File: src/rtl/hcsr04_emu.sv
// -----------------------------------------------------------------------------
// hcsr04_emu
//
// Emulates an HC-SR04 ultrasonic ranging sensor. A ranging controller raises
// sig_trig for at least MIN_TRIG_US; when the trigger falls the emulator waits
// BURST_US (the ultrasonic burst time of the real sensor), then drives sig_len
// high for the programmed echo width, then stays busy for HOLDOFF_US before it
// accepts another trigger.
//
// Ports
//   clk50M      in   single system clock, rising edge
//   rst         in   asynchronous, active-high reset
//   sig_trig    in   trigger from the ranging controller, asynchronous
//   echo_us     in   [15:0] echo width in us, 0 = no object (TIMEOUT_US used)
//   sig_len     out  echo pulse, registered
//   busy        out  high whenever the emulator is not idle
//   short_trig  out  one-cycle pulse: trigger rejected as too short
//   echo_done   out  one-cycle pulse on the cycle sig_len falls
// -----------------------------------------------------------------------------
module hcsr04_emu #(
    parameter int CYC_PER_US  = 50,
    parameter int MIN_TRIG_US = 10,
    parameter int BURST_US    = 200,
    parameter int TIMEOUT_US  = 38000,
    parameter int HOLDOFF_US  = 10000
) (
    input  logic        clk50M,
    input  logic        rst,
    input  logic        sig_trig,
    input  logic [15:0] echo_us,
    output logic        sig_len,
    output logic        busy,
    output logic        short_trig,
    output logic        echo_done
);

    // -------------------------------------------------------------------------
    // Derived cycle counts and counter widths
    // -------------------------------------------------------------------------
    localparam int TRIG_CYC  = MIN_TRIG_US * CYC_PER_US;
    localparam int BURST_CYC = BURST_US * CYC_PER_US;
    localparam int HOLD_CYC  = HOLDOFF_US * CYC_PER_US;

    localparam int MAX_AB  = (TRIG_CYC > BURST_CYC) ? TRIG_CYC : BURST_CYC;
    localparam int MAX_CYC = (MAX_AB > HOLD_CYC) ? MAX_AB : HOLD_CYC;
    localparam int CNT_W   = $clog2(MAX_CYC + 1);

    localparam logic [CNT_W-1:0] TRIG_SAT   = CNT_W'(TRIG_CYC);
    localparam logic [CNT_W-1:0] BURST_LAST = CNT_W'(BURST_CYC - 1);
    localparam logic [CNT_W-1:0] HOLD_LAST  = CNT_W'(HOLD_CYC - 1);
    localparam logic [CNT_W-1:0] CNT_ONE    = CNT_W'(1);

    // The echo width is counted as a 6-bit us prescaler plus a 16-bit us
    // counter, giving 65535 us at up to 64 cycles/us without overflow.
    localparam logic [5:0]  PRE_LAST    = 6'(CYC_PER_US - 1);
    localparam logic [15:0] TIMEOUT_VAL = 16'(TIMEOUT_US);

    typedef enum logic [2:0] {
        IDLE  = 3'd0,
        TRIG  = 3'd1,
        BURST = 3'd2,
        ECHO  = 3'd3,
        HOLD  = 3'd4
    } state_t;

    state_t            state;
    logic [CNT_W-1:0]  cnt;         // shared by TRIG, BURST and HOLD
    logic [5:0]        pre;         // ECHO: cycles within the current us
    logic [15:0]       us_cnt;      // ECHO: whole us elapsed
    logic [15:0]       latched_us;  // echo width frozen at trigger acceptance

    logic              sync1;
    logic              trig_s;
    logic              trig_d;
    logic [1:0]        settle;
    logic              armed;
    logic              trig_rise;

    // -------------------------------------------------------------------------
    // Helper functions
    // -------------------------------------------------------------------------

    // Trigger-high counter, saturating at the minimum valid length so that a
    // trigger held arbitrarily long never wraps into looking short.
    function automatic logic [CNT_W-1:0] trig_inc(input logic [CNT_W-1:0] c);
        return (c == TRIG_SAT) ? c : c + CNT_ONE;
    endfunction

    // Echo width to use for a new measurement: 0 means "no object", which a
    // real sensor reports as its maximum (timeout) echo.
    function automatic logic [15:0] echo_target(input logic [15:0] us);
        return (us == 16'd0) ? TIMEOUT_VAL : us;
    endfunction

    // -------------------------------------------------------------------------
    // Trigger synchronizer and edge detector
    // -------------------------------------------------------------------------
    always_ff @(posedge clk50M or posedge rst) begin
        if (rst) begin
            sync1  <= 1'b0;
            trig_s <= 1'b0;
            trig_d <= 1'b0;
        end else begin
            sync1  <= sig_trig;
            trig_s <= sync1;
            trig_d <= trig_s;
        end
    end

    // -------------------------------------------------------------------------
    // Post-reset arming
    //
    // The synchronizer flops reset to 0, so a trigger already high when reset
    // is released would appear as a fresh rising edge. Edges are accepted only
    // once the synchronizer has refilled (settle reaches 3) and trig_s has
    // actually been seen low.
    // -------------------------------------------------------------------------
    always_ff @(posedge clk50M or posedge rst) begin
        if (rst) begin
            settle <= 2'd0;
            armed  <= 1'b0;
        end else begin
            if (settle != 2'd3)
                settle <= settle + 2'd1;
            if (settle == 2'd3 && !trig_s)
                armed <= 1'b1;
        end
    end

    assign trig_rise = trig_s & ~trig_d & armed;

    // -------------------------------------------------------------------------
    // Main state machine
    //
    // Timing from the first edge E0 that samples sig_trig low:
    //   E0+1  trig_s low
    //   E0+2  TRIG sees trig_s low -> BURST
    //   +BURST_CYC edges in BURST   -> ECHO
    //   first ECHO edge raises sig_len, giving BURST_CYC+3 overall.
    // -------------------------------------------------------------------------
    always_ff @(posedge clk50M or posedge rst) begin
        if (rst) begin
            state      <= IDLE;
            cnt        <= '0;
            pre        <= 6'd0;
            us_cnt     <= 16'd0;
            latched_us <= 16'd0;
            sig_len    <= 1'b0;
            busy       <= 1'b0;
            short_trig <= 1'b0;
            echo_done  <= 1'b0;
        end else begin
            short_trig <= 1'b0;
            echo_done  <= 1'b0;

            case (state)
                IDLE: begin
                    sig_len <= 1'b0;
                    if (trig_rise) begin
                        // The edge cycle itself already has trig_s high.
                        state <= TRIG;
                        cnt   <= CNT_ONE;
                        busy  <= 1'b1;
                    end
                end

                TRIG: begin
                    if (trig_s) begin
                        cnt <= trig_inc(cnt);
                    end else if (cnt == TRIG_SAT) begin
                        state      <= BURST;
                        cnt        <= '0;
                        latched_us <= echo_target(echo_us);
                    end else begin
                        state      <= IDLE;
                        cnt        <= '0;
                        busy       <= 1'b0;
                        short_trig <= 1'b1;
                    end
                end

                BURST: begin
                    if (cnt == BURST_LAST) begin
                        state  <= ECHO;
                        cnt    <= '0;
                        pre    <= 6'd0;
                        us_cnt <= 16'd0;
                    end else begin
                        cnt <= cnt + CNT_ONE;
                    end
                end

                ECHO: begin
                    // us_cnt*CYC_PER_US + pre equals the number of ECHO edges
                    // already taken; sig_len rose on the first of them, so the
                    // pulse is complete when that total reaches the width.
                    // latched_us is never 0, so the first edge cannot end it.
                    if (us_cnt == latched_us && pre == 6'd0) begin
                        state     <= HOLD;
                        sig_len   <= 1'b0;
                        echo_done <= 1'b1;
                        cnt       <= '0;
                    end else begin
                        sig_len <= 1'b1;
                        if (pre == PRE_LAST) begin
                            pre    <= 6'd0;
                            us_cnt <= us_cnt + 16'd1;
                        end else begin
                            pre <= pre + 6'd1;
                        end
                    end
                end

                HOLD: begin
                    if (cnt == HOLD_LAST) begin
                        state <= IDLE;
                        cnt   <= '0;
                        busy  <= 1'b0;
                    end else begin
                        cnt <= cnt + CNT_ONE;
                    end
                end

                default: begin
                    state   <= IDLE;
                    cnt     <= '0;
                    sig_len <= 1'b0;
                    busy    <= 1'b0;
                end
            endcase
        end
    end

endmodule
File: config.mk
export PLATFORM = ihp-sg13g2
export DESIGN_NAME = hcsr04_emu
export DESIGN_NICKNAME = d
export VERILOG_FILES = /design/src/rtl/hcsr04_emu.sv
export SDC_FILE = /design/constraint.sdc
export NUM_CORES = 1
export LEC_CHECK = 0
export BUFFER_PORTS_ARGS = -buffer_cell sg13g2_buf_2
export CAP_MARGIN = 20
export CORE_MARGIN = 22
export CORE_UTILIZATION = 50
export DETAILED_ROUTE_END_ITERATION = 6
export PLACE_DENSITY = 0.69
export SYNTH_ARGS = -nofsm -noshare
export SYNTH_HDL_FRONTEND = slang
export SYNTH_SLANG_ARGS = --single-unit
File: constraint.sdc
create_clock -name clk50M -period 4.9 [get_ports clk50M]
set_clock_uncertainty 0.05 [all_clocks]
set_input_delay 0.245 -clock clk50M [delete_from_list [all_inputs] [get_ports clk50M]]
set_output_delay 0.245 -clock clk50M [all_outputs]
set_load 0.05 [all_outputs]
==> metrics.md, run 1 <==
| Metric | Value |
|---|---|
| Status | finished with violations |
| Failing checks | fanout limit |
| Post-synthesis simple-gate area fraction | 26.8% |
| Worst path depth | 8 |
| P_sw | 0.285 mW |
| Total wire length | 12600 um |
| RSZ-0062 raised after global routing | no |
| CTS root buffer | buf_4 |
| Setup violators final | 0 |
| Clock share of power | 29.9% |
| Pwr dens | 177 nW/um2 |
| Slew of the pin with the lowest slew margin | 419 ps |
| Max-fanout violation count | 1 |
| Cell count after placement | 464 |
| Reg2reg end | cnt[10] |
| Worst IR Drop VDD | 3040 uV |
| Non-Filler Instances | 492 |
| Worst r2r src | us_cnt[6] |
| DRC violations left | 0 |
| Register area share after synthesis | 46.9% |
| Initial DRC count | 151 |
| Synth Flop Type | dfrbpq_1 |
| Fin crit period | 1870 ps |
| Worst path bufs/invs | 2 |
| Number of fill cells | 789 |
| CP most frequent cell | buf_1 |
| Die X | 165 um |
| Antenna Cells | 0 |
| Max-slew violations | 0 |
| CTS tree | done |
| Setup crit end kind | register |
| Worst setup margin | 3030 ps |
| DR vias/cell | 6.54 |
| Mux contribution to synthesized area | 3.97% |
| Flop pwr share | 58.2% |
| Synth unique cells | 34 |
| Area leader, netlist | dfrbpq_1 |
| H-tree depth | 4 |
| Clk Latency, worst-skew pair | 340 ps |
| Combinational share of power | 11.9% |
| Kind of critical path | reg2reg |
| Crit-path leading delay family | simple AND/OR/NAND/NOR gates |
| Crit path max-delay cell type | nor3_2 |
| Total negative setup slack | 0 ps |
| Row cnt | 31 |
| Post-route antenna net violation count | 0 |
| Int Pwr | 1.10 mW |
| CP Data Arrival Time | 2030 ps |
| Cells along the critical path | xnor2_1, nand4_1, nor3_2, a21oi_2, buf_1, buf_1, or4_1, o21ai_1 |
| Register-to-Register Setup Slack | 3030 ps |
| Die footprint | 27200 um2 |
| Tapcells | 0 |
| Crit-path max FO | 7 |
| Layout area overhead | 6.98% |
| Worst Setup EP | cnt[10] |
| Critical Path RT | 5060 ps |
| I/O Buffers | 22 |
| Syn Std Cell Area | 7310 um2 |
| List of most frequent post-synthesis cells | 70 x dfrbpq_1, 43 x nor2_1, 42 x a21oi_1, 27 x o21ai_1, 23 x nand2_1 |
| DR pass1 iterations | 4 |
| GRT overflow | 0 |
| Placement Cell Area | 7360 um2 |
| Compound-gate portion of the synthesized area | 10.7% |
| Mapped Cells | 444 |
| Avg Cell Area, Syn | 16.5 um2 |
| Share of layout cells above drive strength 1 | 9.96% |
| Final Cell Area | 7820 um2 |
| Post-CTS sizing | 0 |
| Global-route wire length before repair | 20400 um |
| Syn Nets | 463 |
| Worst path max stage delay | 300 ps |
| Largest net degree at the start of global routing | 17 |
| # IOs | 23 |
| Rel. slew slack | 83.3% |
| DP Wirelength | 9620 um |
| Core area | 14100 um2 |
| Post-synthesis xor/xnor area fraction | 5.36% |
| Leak Pwr | 426 nW |
| Crit share post-route | 38.2% |
| Final nets | 503 |
| Fmax | 535 MHz |
| Min-Delay Path Class | in2reg |
| Synth Register Bits | 70 |
| GR Util All Layers | 6.65% |
| Die height | 165 um |
| Switching part of the total | 20.6% |
| Clock Path Buffers | 2 |
| Max-cap violations | 0 |
| Worst-path clk slew | 30 ps |
| Final RePlAce weighted congestion | 0.502 |
| Setup crit start kind | register |
| Final Hold Viols | 0 |
| Number of clock sinks | 70 |
| Routed wire length per instance | 25.6 um |
| Worst R2R Path Depth | 8 |
| DP Worst Slack | 3040 ps |
| Via count | 3217 |
| Starting Density | 51.8% |
| Dominant cells by area after synthesis | dfrbpq_1 47%, a21oi_1 5.2%, nor2_1 4.3%, mux2_1 4.0%, xnor2_1 3.8% |
| Total CTS buffers | 17 |
| Initial antenna violation count | 0 |
| Worst Setup SP | us_cnt[6] |
| Synth warnings | 1 |
| Vias in the first global route | 3306 |
| Top-count cell post-synth | dfrbpq_1 |
| Largest family of logic cells by synthesized area | simple AND/OR/NAND/NOR gates |
| Post-synth top area share | 46.9% |
| Hold_ws | 59.4 ps |
sequential cells by signal (all words and copies together) (netlist names):
register    cells
cnt            19
latched_us     16
us_cnt         16
pre             6
state           3
settle          2
armed           1
busy            1
echo_done       1
short_trig      1
sig_len         1
sync1           1
trig_d          1
trig_s          1
stage by stage:
| stage | util (%) | power (mW) |
|---|---|---|
| final | 55.4 | 1.39 |
| after global routing | 55.4 | 1.43 |
| after CTS | 55.4 | 1.39 |
| after detailed placement | 52.1 | 0.977 |
| after global placement | 52.1 | 0.973 |
| after floorplan | - | 0.932 |
worst min path at each step:
| stage | start | endpoint | slack [ps] | cells after the start |
|---|---|---|---|---|
| CTS | echo_us[7] | latched_us[7] | 40 | 2 |
| finish | echo_us[1] | latched_us[1] | 60 | 2 |
| detailed placement | sync1 | trig_s | 140 | 0 |
| floorplan | sync1 | trig_s | 130 | 0 |
| global route | echo_us[2] | latched_us[2] | 30 | 2 |
| global placement | sync1 | trig_s | 140 | 0 |
metal layers:
layer   global-route usage, %  wire length [um]
Metal4                      0               160
Metal3                   10.8              5740
Metal5                      0                 0
Metal2                   16.4              6680
power by group through the flow:
stage | clock [mW] | sequential, mW | combinational, mW
final | 0.415 | 0.807 | 0.165
after global routing | 0.443 | 0.808 | 0.183
after global placement | 0 | 0.813 | 0.160
after CTS | 0.421 | 0.806 | 0.164
after detailed placement | 0 | 0.814 | 0.162
after floorplan | 0 | 0.821 | 0.110
cell families after synthesis:
family,count (synthesis)
buffers and inverters,48
xor gates and xnor gates,27
and+or+nand+nor,201
DFF,70
muxes,16
AOI/OAI and AO/OA,82
final cells by class:
class,instances,area [um2],share of cell area (%)
Inverter,20,109,1.39
Clock buffer,17,392,5.01
Timing Repair Buffer,49,405,5.18
Multi-Input combinational cell,326,3430,43.9
Sequential cell,70,3430,43.9
Clock inverter,10,54.4,0.696
cell usage in the layout (no fill, tap or decap), types with 14 or more instances in the layout:
cell | synthesis | layout
o21ai_1 | 27 | 27
nand4_1 | 15 | 15
nor2_1 | 43 | 43
buf_2 | 11 | 22
mux2_1 | 16 | 16
nor3_1 | 14 | 14
buf_1 | 7 | 26
buf_8 | 5 | 16
a21oi_1 | 42 | 42
nor4_1 | 14 | 14
dfrbpq_1 | 70 | 70
inv_1 | 20 | 30
xnor2_1 | 19 | 19
nand3_1 | 15 | 15
nand2_1 | 23 | 23
timing repair:
action / in CTS / in global routing
endpoints found under the hold margin: 1 / 0
setup endpoints to repair: 0 / 0
setup buffers: 0 / 0
hold buffers: 1 / 0
No activity file was read; power rests on OpenSTA's default activity.
==> inputs of run 2 (changes only) <==
PLACE_DENSITY = 0.72   (was 0.69)
clock period = 1.6 ns   (was 4.9 ns; I/O delays follow)
==> metrics.md, run 2 (synthesis gave the netlist of run 1 again) <==
| Metric | Value |
|---|---|
| DRC violations left | 0 (unchanged) |
| Final Cell Area | 8370 um2 (+7.1%) |
| Fmax | 653 MHz (+22%) |
| H-tree depth | 4 (unchanged) |
| Die X | 165 um (unchanged) |
| Crit-path leading delay family | simple AND/OR/NAND/NOR gates |
| Fin crit period | 1530 ps (-340 ps) |
| Die footprint | 27200 um2 (unchanged) |
| Via count | 3565 (+11%) |
| Pwr dens | 512 nW/um2 (+190%) |
| Number of fill cells | 735 (-6.8%) |
| Max-cap violations | 0 (unchanged) |
| Die height | 165 um (unchanged) |
| Share of layout cells above drive strength 1 | 11.7% (+1.7 points) |
| Final nets | 551 (+9.5%) |
| Largest net degree at the start of global routing | 17 (unchanged) |
| Setup crit end kind | register |
| Max-fanout violation count | 1 (unchanged) |
| Crit path max-delay cell type | or4_1 |
| Worst R2R Path Depth | 7 (-1) |
| Cell count after placement | 489 (+5.4%) |
| Worst setup margin | 69.7 ps (-2960 ps) |
| Status | finished with violations |
| Cells along the critical path | or4_1, nor4_2, buf_1, a21oi_1, nor3_2, o21ai_1, a21o_1 |
| Crit-path max FO | 5 (-2) |
| Initial DRC count | 271 (+79%) |
| Core area | 14100 um2 (unchanged) |
| I/O Buffers | 22 (unchanged) |
| Number of clock sinks | 70 (unchanged) |
| CP Data Arrival Time | 1700 ps (-330 ps) |
| Initial antenna violation count | 0 (unchanged) |
| Placement Cell Area | 7560 um2 (+2.8%) |
| Antenna Cells | 0 (unchanged) |
| Worst-path clk slew | 30 ps (about the same) |
| Worst Setup EP | cnt[13] |
| Commonest non-fill, non-tap cell in the layout | dfrbpq_1 |
| Final Hold Viols | 0 (unchanged) |
| Reg2reg end | cnt[13] |
| Clk Latency, worst-skew pair | 340 ps (about the same) |
| DR pass1 iterations | 4 (unchanged) |
| Worst r2r src | cnt[18] |
| Rel. slew slack | 88.7% (+5.4 points) |
| Most frequent cells in the layout | 70 x dfrbpq_1, 49 x buf_1, 43 x nor2_1 |
| Crit share post-route | 95.6% (+57 points) |
| Worst path depth | 7 (-1) |
| Hold_ws | 108 ps (+48.7 ps) |
| DP Wirelength | 9900 um (+2.9%) |
| Metal4 wire length | 664 um (+320%) |
| CTS tree | done |
| Clock Path Buffers | 2 (unchanged) |
| Tapcells | 0 (unchanged) |
| Metal2 WL | 7210 um (+7.9%) |
| Max-slew violations | 0 (unchanged) |
| Total power | 4.29 mW (+210%) |
| Setup violators final | 0 (unchanged) |
| Global-route wire length before repair | 21700 um (+6.3%) |
| Final core occ | 59.3% (+3.9 points) |
| Row cnt | 31 (unchanged) |
| Total CTS buffers | 17 (unchanged) |
| Slew of the pin with the lowest slew margin | 284 ps (-135 ps) |
| Final RePlAce weighted congestion | 0.538 (+7.2%) |
| Leak Pwr | 406 nW (-4.8%) |
| Worst IR Drop VDD | 7530 uV (+150%) |
| Regs by FF count | cnt x19, latched_us x16, us_cnt x16 |
| Non-Filler Instances | 540 (+9.8%) |
| DP Worst Slack | -8.25 ps (-3040 ps) |
| Layout area overhead | 14.5% |
| FF+latch area | 3430 um2 (unchanged) |
| Kind of critical path | reg2reg |
| Setup crit start kind | register |
| Most flop-heavy register | cnt |
| Starting Density | 51.8% (unchanged) |
| CTS root buffer | buf_4 |
| Routed wire length per instance | 24.8 um (-3.1%) |
| Register-to-Register Setup Slack | 70 ps (-2960 ps) |
| Post-route antenna net violation count | 0 (unchanged) |
| Total negative setup slack | 0 ps (unchanged) |
| Routed wl Metal3 | 5510 um (-4.0%) |
| Worst path max stage delay | 280 ps (-20 ps) |
| Vias in the first global route | 3521 (+6.5%) |
| GRT overflow | 0 (unchanged) |
| Worst Setup SP | cnt[18] |
| # IOs | 23 (unchanged) |
| Multi-input combinational cell area | 3450 um2 (+0.63%) |
| Max reg flops | 19 (unchanged) |
| DR vias/cell | 6.60 (+0.97%) |
| Worst path bufs/invs | 1 (-1) |
| Total wire length | 13400 um (+6.4%) |
| Critical Path RT | 1770 ps (-3290 ps) |
| RSZ-0062 raised after global routing | yes |
| GR Util All Layers | 7.03% (+0.38 points) |
| Min-Delay Path Class | in2async |
| Failing checks | fanout limit |
-- run 2: timing repair --
action,CTS,global route
setup endpoints to repair,2,38
setup buffers,0,7
pin swaps,0,6
hold buffers,17,0
resized for setup,1,6
hold endpoints to repair,17,0
-- run 2: how the worst min path moves through the flow --
stage	from	to	cells past startpoint
6_report	rst	us_cnt[12]	3
3_3_place_gp	sig_trig	sync1	1
3_5_place_dp	sig_trig	sync1	1
5_1_grt	rst	us_cnt[0]	3
4_1_cts	rst	latched_us[1]	3
2_1_floorplan	sig_trig	sync1	0
-- run 2: metal layers --
layer   global-route usage, %  share of wire [%]  vias up
Metal5                      0                  0        -
Metal4                  0.256                5.0        0
Metal3                   10.4                 41      116
Metal2                   18.5                 54     1652
Metal1                      -                  -     1797
-- run 2: power by group --
part           switching, mW  total (mW)  internal, mW
Clock                  0.493        1.27         0.772
Sequential            0.0381        2.47          2.43
Combinational          0.348       0.555         0.207
-- run 2: final cells by class --
cell class	count	share of cell area, %
Clock buffer	17	4.68
Clock inverter	10	0.650
Inverter	20	1.30
Multi-Input combinational cell	326	41.2
Sequential cell	70	41.0
Timing Repair Buffer	97	11.2
-- run 2: tightest hold or removal path: stages --
cell and delay (ps):
buf_2 60, inv_1 30, buf_1 170
